[src/rtl/mux8_1_reg.sv]
// 8-to-1 data selector with a combinational output and an enable-loaded registered copy.
// Optional load-change pulse output chg is built when MUX8_1_CHG_DET_EN is defined.
module mux8_1_reg #(
  parameter int WIDTH = 1
) (
  input  logic             clk,
  input  logic             rst,
  input  logic [2:0]       s,
  input  logic [WIDTH-1:0] d0,
  input  logic [WIDTH-1:0] d1,
  input  logic [WIDTH-1:0] d2,
  input  logic [WIDTH-1:0] d3,
  input  logic [WIDTH-1:0] d4,
  input  logic [WIDTH-1:0] d5,
  input  logic [WIDTH-1:0] d6,
  input  logic [WIDTH-1:0] d7,
  input  logic             en,
  output logic [WIDTH-1:0] y,
  output logic [WIDTH-1:0] y_q,
  output logic [2:0]       sel_q
`ifdef MUX8_1_CHG_DET_EN
  ,
  output logic             chg
`endif
);

  // All eight select codes map to a port, so indexing needs no fallback.
  logic [7:0][WIDTH-1:0] d_arr;

  assign d_arr = {d7, d6, d5, d4, d3, d2, d1, d0};
  assign y     = d_arr[s];

  always_ff @(posedge clk) begin
    if (rst) begin
      y_q   <= '0;
      sel_q <= 3'd0;
    end else if (en) begin
      y_q   <= y;
      sel_q <= s;
    end
  end

`ifdef MUX8_1_CHG_DET_EN
  // Compare against the value being replaced, so chg is a single-cycle pulse per differing load.
  always_ff @(posedge clk) begin
    if (rst)     chg <= 1'b0;
    else if (en) chg <= (y != y_q);
    else         chg <= 1'b0;
  end
`endif

endmodule

[config.mk]
export PLATFORM = asap7
export DESIGN_NAME = mux8_1_reg
export DESIGN_NICKNAME = d
export VERILOG_FILES = /design/src/rtl/mux8_1_reg.sv
export SDC_FILE = /design/constraint.sdc
export NUM_CORES = 1
export LEC_CHECK = 0
export BUFFER_PORTS_ARGS = -buffer_cell BUFx2_ASAP7_75t_R
export CAP_MARGIN = 20
export CORE_AREA = 1 1 5.1 5.3
export CORNER = BC
export CTS_CLUSTER_SIZE = 10
export DETAILED_ROUTE_END_ITERATION = 12
export DIE_AREA = 0 0 6.1 6.3
export SLEW_MARGIN = 20
export SYNTH_ARGS = -nofsm -noshare
export SYNTH_HDL_FRONTEND = slang
export SYNTH_SLANG_ARGS = --single-unit
[constraint.sdc]
# times in ps, capacitances in fF
create_clock -name clk -period 120 [get_ports clk]
set_input_delay 24 -clock clk [delete_from_list [all_inputs] [get_ports clk]]
set_output_delay 24 -clock clk [all_outputs]
set_load 2 [all_outputs]
# Word-level counts from Yosys, hierarchy flattened

Index checks and enable logic that the tools add are counted.

Register bits after elaboration: 4
Bits of input ports: 14
Output and inout port bits: 5
Word-level logic and storage cells: 5

$lt $le $gt $ge: 1
Muxes and demuxes: 2

Operators with widths:

| cell                 | count |
|---|---|
| $lt A3 B4 Y1 const B | 1 |
| $bmux W1 S3          | 1 |
| $mux W1              | 1 |

# Longest topological paths before layout

Gate-level depths: netlist of the first run.

Depth after elaboration: 2
Mapped depth: 5
Gate-level depth less buffers: 5

# Worst setup path after synthesis of the first run

OpenSTA, ideal clock, no wires.

Path type: input to register
From: input s[1]
To: register y_q
Setup time: 10.1 ps
Data arrival time: 106.7 ps
Data required time: 109.9 ps
Slack: 3.2 ps
Cell stages on the path: 5
Path buffers: 0
Cell sequence: AND2x2 > AO21x1 > OAI22x1 > NOR3x2 > OA211x2

Longest elaborated chain between the ends: 2

Ends and longest elaborated chain:

| element                       | line | text |
|---|---|---|
| start, declared               | 8    | `input logic [2:0] s,` |
| $bmux W1 S3                   | 31   | `assign y = d_arr[s];` |
| $mux W1 (not written as such) | 31   |  |
| net y                         | 18   | `output logic [WIDTH-1:0] y,` |
| end signal, assigned          | 38   | `y_q <= y;` |
| end, declared                 | 19   | `output logic [WIDTH-1:0] y_q,` |

The timed path passes the listed nets, and every way through them passes these cells. The select of a mux whose other input is x is not followed.
A chain may end at the register's enable or synchronous reset.

# Worst setup path after layout of the first run

From: input s[1]
To: output y

Longest elaborated chain between the ends: 2

Ends and longest elaborated chain:

| element                       | line |
|---|---|
| $bmux W1 S3                   | 31 |
| $mux W1 (not written as such) | 31 |
| end, declared                 | 18 |

No other way between the ends. The select of a mux whose other input is x is not followed.

==> results.yml, run 1 <==
outcome:
  run_status: "finished with violations"
  failed_checks: "setup timing"
synth:
  synthesis.yosys.warnings: 1
  post_synth_inst_count: 36
  synth.cell_area_um2: 4.07
  synth-seq-cells: 4
  mappedNetlistNets: 50
  syn-mean-instance-area_um2: 0.113
  synth_cell_types: 13
  ys_seq_area_share_pct: 28.7
grt:
  gr-usage-all-layers_pct: 2.81
  grt_max_degree: 8
  grt.overflow.total: 0
  grt_pass1_vias: 379
  grt_pass1_wl_um: 132
timing:
  worst-slew-pin-transition_ps: 25.8
  hold_violations: 0
  maxSlewHeadroom_pct: 91.9
  hold-worst-slack_ps: 27.4
  clock.fmax_ghz: 7.57
  finalSetupViolCount: 1
  period_share_pct: 110
  fin_crit_ps: 132
  drv_slew: 0
  timing.final.ws_setup_ps: -12.1
  setup-tns-final_ps: -12.1
  rsz_0062_raised_after_global_routing: "yes"
  skew_ps: 0
die:
  num_io_pins: 19
  dieHeight_um: 6.30
  core_area_um2: 16.4
  floorplan.die_area_um2: 38.4
  initial_utilization_pct: 24.8
  fp-row-count: 15
  die_width_um: 6.10
pwr:
  power.static_leakage_nw: 4.12
  peak_supply_drop_v: 0.00415
  total_power_mw: 0.164
  pwr_density_cell_nw_per_um2: 23600
cells_and_area:
  final_net_count: 75
  drive_above_1_share_pct: 55.9
  seqCellArea_um2: 1.17
  finish.cell_count_without_fillers: 89
  commonest_cells_after_routing_fill_and_taps_aside: "18 x BUFx2, 9 x NAND2x1, 8 x INVx1, 5 x BUFx3"
  multi_input_comb_area_um2: 2.45
  fillCellCount: 109
  layout_stage_area_growth_over_the_synthesis_result_pct: 71.0
  n_antenna_cell: 0
  mostFrequentLayoutCell: "BUFx2"
cts:
  clkLatencyLatePin_ps: 25
  path_clk_slew_ps: 7
  numCtsBuffers: 3
  cts_buffer_depth: 2
  numClockSinks: 4
  hold_buffers: 0
  cts_tree: "built"
  cts-htree-levels: 1
  clock_tree.root_cell: "BUFx2"
worst_setup_path:
  worstSetupStartpointType: "input port"
  reg2reg_slack_ps: 44
  critical_path_required_ps: 96
  critPathArrivalTime_ps: 108
  worst-setup-path-type: "input port to primary output"
  endpoint_type_of_the_worst_setup_path: "primary output"
  critPathMaxFanout: 5
drt:
  drcViolationCount: 0
  detail_route.first_pass.iterations: 1
  finalWirelength_um: 78
  detailedRoute.firstIterationViolations: 0
  dr_wl_cell_um: 0.876
  detail_route.vias_per_cell: 3.85
  detailed_route_via_count: 343
  drtAntennaViolNets: 0
placement:
  hpwl_um: 71
  place.gp.congestion: 0.480
  dpl.cell_count: 86
  io_buffers: 18
run:
  max_cap_violations: 0
hold_path:
  hold_path.class: "input port to register"
Yosys cell counts, drive strengths merged:
| cell | count | share of area, % |
|---|---|---|
| OR2 | 1 | 2.2 |
| AND4 | 2 | 5.0 |
| NAND2 | 9 | 19 |
| INV | 9 | 11 |
| OAI22 | 1 | 3.6 |
| DFFHQN | 4 | 29 |
| NOR3 | 1 | 7.2 |
| BUF | 1 | 1.8 |
| AO21 | 2 | 4.3 |
| AND2 | 2 | 5.7 |
| OA211 | 4 | 11 |
power breakdown:
part / switching [mW] / total, mW / internal [mW]
Combinational: 0.0241 / 0.0555 / 0.0314
Clock: 0.0198 / 0.0527 / 0.0329
Sequential: 0.00144 / 0.0562 / 0.0547
Total: 0.0454 / 0.164 / 0.119
worst max-delay path, cell delays in order:
cell	delay, ps
BUFx12f	11
AND2x4	13
AO21x1	16
OAI22x1	16
NOR3x2	11
BUFx3	16
metrics by stage:
step                      cell area (um^2)  setup WS (ps)  util [%]
after floorplan                       4.07           3.20         -
after global placement                6.44          -28.8      39.3
after detailed placement              6.44          -29.1      39.3
after CTS                             6.95          -12.4      42.4
after global routing                  6.95          -15.8      42.4
final                                 6.95          -12.1      42.4
routing by layer:
metal / wire [um] / part of all wire, % / up-vias / GRT usage [%]
M4: 17 / 22 / 9 / 3.44
M7: 0 / 0 / - / 0
M5: 6 / 7.7 / 0 / 2.29
M2: 24 / 31 / 150 / 3.89
M6: 0 / 0 / 0 / 0
M1: - / - / 160 / -
M3: 29 / 37 / 24 / 4.64
final timing paths:
path | start | endpoint | cells past startpoint
max reg2reg | y_q$_SDFFE_PP0P_ | y_q$_SDFFE_PP0P_ | 2
max | s[1] | y | 6
min reg2reg | sel_q[0]$_SDFFE_PP0P_ | sel_q[0]$_SDFFE_PP0P_ | 2
min | en | sel_q[1]$_SDFFE_PP0P_ | 2
logic make-up (layout without fill, tap and decap cells):
logic type | after synthesis | after routing | synth area share (%)
buffers and inverters | 10 | 33 | 12.5
AO/OA/AOI/OAI | 7 | 7 | 19.4
AND/OR/NAND/NOR | 15 | 15 | 39.4
flip-flops | 4 | 4 | 28.7
sequential cells by signal (all words and copies together), names as in the netlist:
register	flops
sel_q	3
y_q	1
what timing repair did:
action                                  in CTS  in global routing
gates resized for setup                      8                  0
hold endpoints to repair                     0                  0
setup buffers                                0                  0
endpoints found under the setup margin       1                  1
pin swaps                                    8                  0
final cells by class:
class	instances	area share, %
well taps	30	12.6
multi-input cells	22	35.2
clock buffers	3	3.14
flip-flops and latches	4	16.8
inverters	9	6.50
repair buffers	21	25.8
Note: power is estimated with default switching activity, not from simulation.
==> run 2: changes to the inputs <==
Settings changed: REMOVE_ABC_BUFFERS set to 1.
==> run 2 against run 1 <==
The run still ends with setup timing unresolved. Combinational power increased by 0.7%. Core utilization increased by 0.18 points. Non-clock buffer count unchanged. Critical endpoint unchanged.
==> results.yml, run 2 (synthesized netlist as in run 1, its figures left out) <==
outcome:
  run_status: "finished with violations"
  failed_checks: "setup timing"
cts:
  clkLatencyLatePin_ps: 25
  post-cts-setup-buffers: 0
  path_clk_slew_ps: 7
  cts-htree-levels: 1
  cts_tree: "built"
  clock_tree.root_cell: "BUFx2"
  numClockSinks: 4
  numCtsBuffers: 3
  hold_buffers: 0
  cts_buffer_depth: 2
worst_setup_path:
  worst-r2r-cell-count: 2
  crit_path_cell_trace: "BUFx12f > AND2x4 > AO21x1 > OAI22x1 > NOR3x2 > BUFx3"
  endpoint_type_of_the_worst_setup_path: "primary output"
  crit_family: "compound AO/OA/AOI/OAI gates"
  critPathMaxFanout: 5
  slowest_delay_ps: 16
  worstSetupStartpointType: "input port"
  worst-setup-path-type: "input port to primary output"
  critPathArrivalTime_ps: 108
  crit_path_top_delay_cell: "AO21x1"
  critical_path_required_ps: 96
  number_of_cells_on_the_critical_path: 6
  worst-path-buf-inv: 2
hold_path:
  hold_path_depth: 2
  hold_path.class: "input port to register"
drt:
  drtAntennaViolNets: 0
  drcViolationCount: 0
  detailedRoute.firstIterationViolations: 6
  detail_route.vias_per_cell: 3.96
  detail_route.first_pass.iterations: 2
  finalWirelength_um: 79
  dr_wl_cell_um: 0.888
  detailed_route_via_count: 352
cells_and_area:
  largest_registers_in_the_final_layout: "sel_q x3, y_q x1"
  mostFrequentLayoutCell: "BUFx2"
  fin_area_um2: 6.98
  largest_reg_flops: 3
  drive_above_1_share_pct: 59.3
  largest-register: "sel_q"
  finish.cell_count_without_fillers: 89
  final_net_count: 75
  commonest_cells_after_routing_fill_and_taps_aside: "17 x BUFx2, 9 x NAND2x1, 7 x INVx1, 6 x BUFx3"
  layout_stage_area_growth_over_the_synthesis_result_pct: 71.7
  n_antenna_cell: 0
timing:
  fin_crit_ps: 132
  maxSlewHeadroom_pct: 91.9
  setup-tns-final_ps: -12.0
  period_share_pct: 110
  clock.fmax_ghz: 7.57
  skew_ps: 0
  finalSetupViolCount: 1
  hold_violations: 0
  rsz_0062_raised_after_global_routing: "yes"
  worst-slew-pin-transition_ps: 25.9
  timing.final.ws_setup_ps: -12.0
  drv_slew: 0
grt:
  grt_busiest_layer: "M2"
  grtUsagem3_pct: 4.15
  global_route.usage.m4_pct: 3.56
  grt.overflow.total: 0
  grt_pass1_wl_um: 136
  gr-usage-all-layers_pct: 3.00
  grt_max_degree: 8
  globalRoutem2Util_pct: 5.51
  grt_pass1_vias: 360
placement:
  place.gp.congestion: 0.474
  post_dp_cell_area_um2: 6.44
  io_buffers: 18
  dpl.cell_count: 86
  hpwl_um: 72.9
die:
  dieHeight_um: 6.30
  fp-row-count: 15
  floorplan.die_area_um2: 38.4
  initial_utilization_pct: 24.8
  num_io_pins: 19
  core_area_um2: 16.4
  die_width_um: 6.10
pwr:
  power.static_leakage_nw: 4.17
  power.share.switching_pct: 27.2
  cell_internal_pwr_mw: 0.119
  total_switching_power_mw: 0.0446
  share_clk_of_total_power_pct: 31.6
  seq_power_share_pct: 34.3
  pwr_density_cell_nw_per_um2: 23500
  combPwrFrac_pct: 34.1
  peak_supply_drop_v: 0.00499
run:
  max_cap_violations: 0
## run 2: cell types whose count changed in the layout (fill, tap and decap cells not counted)
cell,previous run,this run
AND4x1,2,1
AND4x2,0,1
BUFx2,18,17
BUFx3,5,6
INVx1,8,7
INVx2,0,1
INVx4,0,1
INVx5,1,0
## run 2: through the flow
stage          worst slack, ps  util, %  hold WS (ps)  power [mW]
2_1_floorplan             3.20        -          34.7      0.0851
3_3_place_gp             -29.1     39.3          51.3       0.109
3_5_place_dp             -29.3     39.3          51.4       0.109
4_1_cts                  -12.3     42.5          27.6       0.165
5_1_grt                  -15.4     42.6          27.5       0.171
6_report                 -12.0     42.6          28.0       0.164
## run 2: final cells by class
| class | instances | area (um^2) |
|---|---|---|
| Inverter | 9 | 0.452 |
| Multi-Input combinational cell | 22 | 2.46 |
| Tap cell | 30 | 0.875 |
| Clock buffer | 3 | 0.219 |
| Fill cell | 91 | 9.42 |
| Timing Repair Buffer | 21 | 1.81 |
| Sequential cell | 4 | 1.17 |
## run 2: final timing paths
path,slack [ps],end,start
worst max-delay path,-12,y,s[1]
worst min-delay path,28,sel_q[1]$_SDFFE_PP0P_,en
worst max register to register,43,y_q$_SDFFE_PP0P_,y_q$_SDFFE_PP0P_
worst min register to register,52,sel_q[0]$_SDFFE_PP0P_,sel_q[0]$_SDFFE_PP0P_
## run 2: timing repair
action                                  in CTS  in global routing
endpoints found under the hold margin        0                  0
endpoints found under the setup margin       1                  1
pin swaps                                    8                  0
resized for setup                            9                  1
## run 2: power groups by stage
stage	sequential, mW	clock (mW)	combinational [mW]
floorplan	0.0569	0	0.0282
global placement	0.0570	0	0.0517
detailed placement	0.0571	0	0.0520
CTS	0.0562	0.0528	0.0564
global route	0.0562	0.0560	0.0586
finish	0.0562	0.0519	0.0559
## run 2: metal layers
metal	part of all wire [%]	vias up	wire (um)
M7	0	-	0
M6	0	0	0
M5	5.1	0	4
M4	22	8	17
M3	37	26	29
M2	35	158	28
M1	-	160	-
==> run 3: changes to the inputs <==
==> constraint.sdc (replaced) <==
# times in ps, capacitances in fF
create_clock -name clk -period 120 [get_ports clk]
set_input_delay 12 -clock clk [delete_from_list [all_inputs] [get_ports clk]]
set_output_delay 12 -clock clk [all_outputs]
set_load 2 [all_outputs]
==> run 3 against run 2 <==
The run now ends clean. Core utilization shrank 2.6 points. Combinational power shrank 8.8%. Clock power is essentially flat. Die area is the same. Maximum frequency grew 14%. Power shrank 2.9%. Critical path depth is the same. Global-route usage shrank 0.17 points. First-iteration DRC count shrank 33%. Count of clock-buffer cells in the layout is the same. Critical path type unchanged. Highest routed layer unchanged.
==> results.yml, run 3 (synthesized netlist as in run 1, its figures left out) <==
cells_and_area:
  fillCellCount: 102
  drive_above_1_share_pct: 56.1
  mostFrequentLayoutCell: "BUFx2"
  commonest_cells_after_routing_fill_and_taps_aside: "19 x BUFx2, 9 x NAND2x1, 8 x INVx1, 4 x OA211x2, 4 x DFFHQNx1"
  largest-register: "sel_q"
  final_net_count: 73
  largest_reg_flops: 3
  seqCellArea_um2: 1.17
  finish.cell_count_without_fillers: 87
  largest_registers_in_the_final_layout: "sel_q x3, y_q x1"
  layout_stage_area_growth_over_the_synthesis_result_pct: 61.3
  n_antenna_cell: 0
  fin_area_um2: 6.56
  multi_input_comb_area_um2: 2.41
placement:
  place.gp.congestion: 0.463
  dpl.cell_count: 84
  post_dp_cell_area_um2: 6.27
  io_buffers: 18
  hpwl_um: 71.7
  dp_worst_setup_slack_ps: -9.32
timing:
  rsz_0062_raised_after_global_routing: "no"
  drv_slew: 0
  worst-slew-pin-transition_ps: 25.0
  clock.fmax_ghz: 8.64
  skew_ps: 0
  hold_violations: 0
  period_share_pct: 96.5
  finalSetupViolCount: 0
  fin_crit_ps: 116
  maxSlewHeadroom_pct: 92.2
  timing.final.ws_setup_ps: 4.22
  hold-worst-slack_ps: 16.1
grt:
  grt_pass1_vias: 359
  gr-usage-all-layers_pct: 2.83
  grt_pass1_wl_um: 131
  grt_max_degree: 8
  grt.overflow.total: 0
worst_setup_path:
  worst-setup-path-type: "input port to primary output"
  timing.rr.start: "y_q$_SDFFE_PP0P_"
  worst-r2r-cell-count: 2
  worst-path-buf-inv: 2
  crit_path_top_delay_cell: "AO21x1"
  crit_family: "simple AND/OR/NAND/NOR gates"
  critical_path_required_ps: 108
  slowest_delay_ps: 17
  r2r-end: "y_q$_SDFFE_PP0P_"
  timing.critical_path.from: "s[1]"
  reg2reg_slack_ps: 44
  worstSetupStartpointType: "input port"
  crit_path_cell_trace: "BUFx4f > AND2x2 > AO21x1 > OAI22x1 > NOR3x2 > BUFx3"
  endpoint_type_of_the_worst_setup_path: "primary output"
  critPathMaxFanout: 5
  critPathArrivalTime_ps: 104
die:
  num_io_pins: 19
  initial_utilization_pct: 24.8
  die_width_um: 6.10
  core_area_um2: 16.4
  floorplan.die_area_um2: 38.4
  dieHeight_um: 6.30
  fp-row-count: 15
drt:
  detailed_route_via_count: 347
  detailedRoute.firstIterationViolations: 4
  drtAntennaViolNets: 0
  detail_route.first_pass.iterations: 3
  drcViolationCount: 0
  finalWirelength_um: 77
  dr_wl_cell_um: 0.885
  detail_route.vias_per_cell: 3.99
hold_path:
  worst_hold_startpoint: "en"
  hold-path-endpoint: "sel_q[2]$_SDFFE_PP0P_"
  hold_path_depth: 2
  hold_path.class: "input port to register"
pwr:
  pwr_density_cell_nw_per_um2: 24300
  share_clk_of_total_power_pct: 32.8
  power.share.switching_pct: 27.7
  power.static_leakage_nw: 3.71
  cell_internal_pwr_mw: 0.115
  combPwrFrac_pct: 32.0
  peak_supply_drop_v: 0.00356
  seq_power_share_pct: 35.2
  total_switching_power_mw: 0.0441
cts:
  cts-htree-levels: 1
  numClockSinks: 4
  clock_tree.root_cell: "BUFx2"
  cts_buffer_depth: 2
  clkLatencyLatePin_ps: 25
  cts_tree: "built"
  path_clk_slew_ps: 7
  numCtsBuffers: 3
run:
  max_cap_violations: 0
outcome:
  run_status: "finished clean"
run 3: cell count changes in the layout (fill, tap and decap cells not counted), sizes merged:
cell | before | now
BUF | 24 | 22
run 3: worst max-delay path by stage:
| stage | end | slack, ps | cells after the start |
|---|---|---|---|
| 6_report | y | 4 | 6 |
| 5_1_grt | y | 2 | 6 |
| 3_5_place_dp | y_q$_SDFFE_PP0P_ | -9 | 6 |
| 2_1_floorplan | y_q$_SDFFE_PP0P_ | 15 | 5 |
| 3_3_place_gp | y_q$_SDFFE_PP0P_ | -8 | 6 |
| 4_1_cts | y | 0.2 | 6 |
run 3: metrics by stage:
step | setup TNS [ps] | total power, mW | utilization, %
after floorplan | 0 | 0.0851 | -
after global placement | -13.0 | 0.107 | 38.2
after detailed placement | -15.1 | 0.107 | 38.2
after CTS | 0 | 0.160 | 39.6
after global routing | 0 | 0.165 | 40.0
final | 0 | 0.159 | 40.0
run 3: area by class of cell:
cell class                      instances  area share [%]
Clock buffer                            3            3.33
Sequential cell                         4            17.8
Inverter                                9            6.67
Tap cell                               30            13.3
Timing Repair Buffer                   19            22.2
Multi-Input combinational cell         22            36.7
run 3: power groups by stage:
stage | logic (mW) | registers, mW | clock network [mW]
3_3_place_gp | 0.0500 | 0.0570 | 0
2_1_floorplan | 0.0282 | 0.0569 | 0
6_report | 0.0510 | 0.0561 | 0.0522
3_5_place_dp | 0.0501 | 0.0570 | 0
4_1_cts | 0.0502 | 0.0562 | 0.0533
5_1_grt | 0.0537 | 0.0564 | 0.0549
run 3: metal layers:
metal,track usage [%],vias to the layer above,wire length (um)
M2,4.91,161,25
M1,-,156,-
M4,3.44,5,18
M6,0,0,0
M5,1.85,0,2
M7,0,-,0
M3,4.23,25,30
run 3: repair_timing:
| action | CTS | global route |
|---|---|---|
| pin swaps | 3 | 2 |
| endpoints found under the setup margin | 1 | 1 |
| setup buffers | 0 | 0 |
| resized for setup | 1 | 3 |
| hold buffers | 0 | 0 |
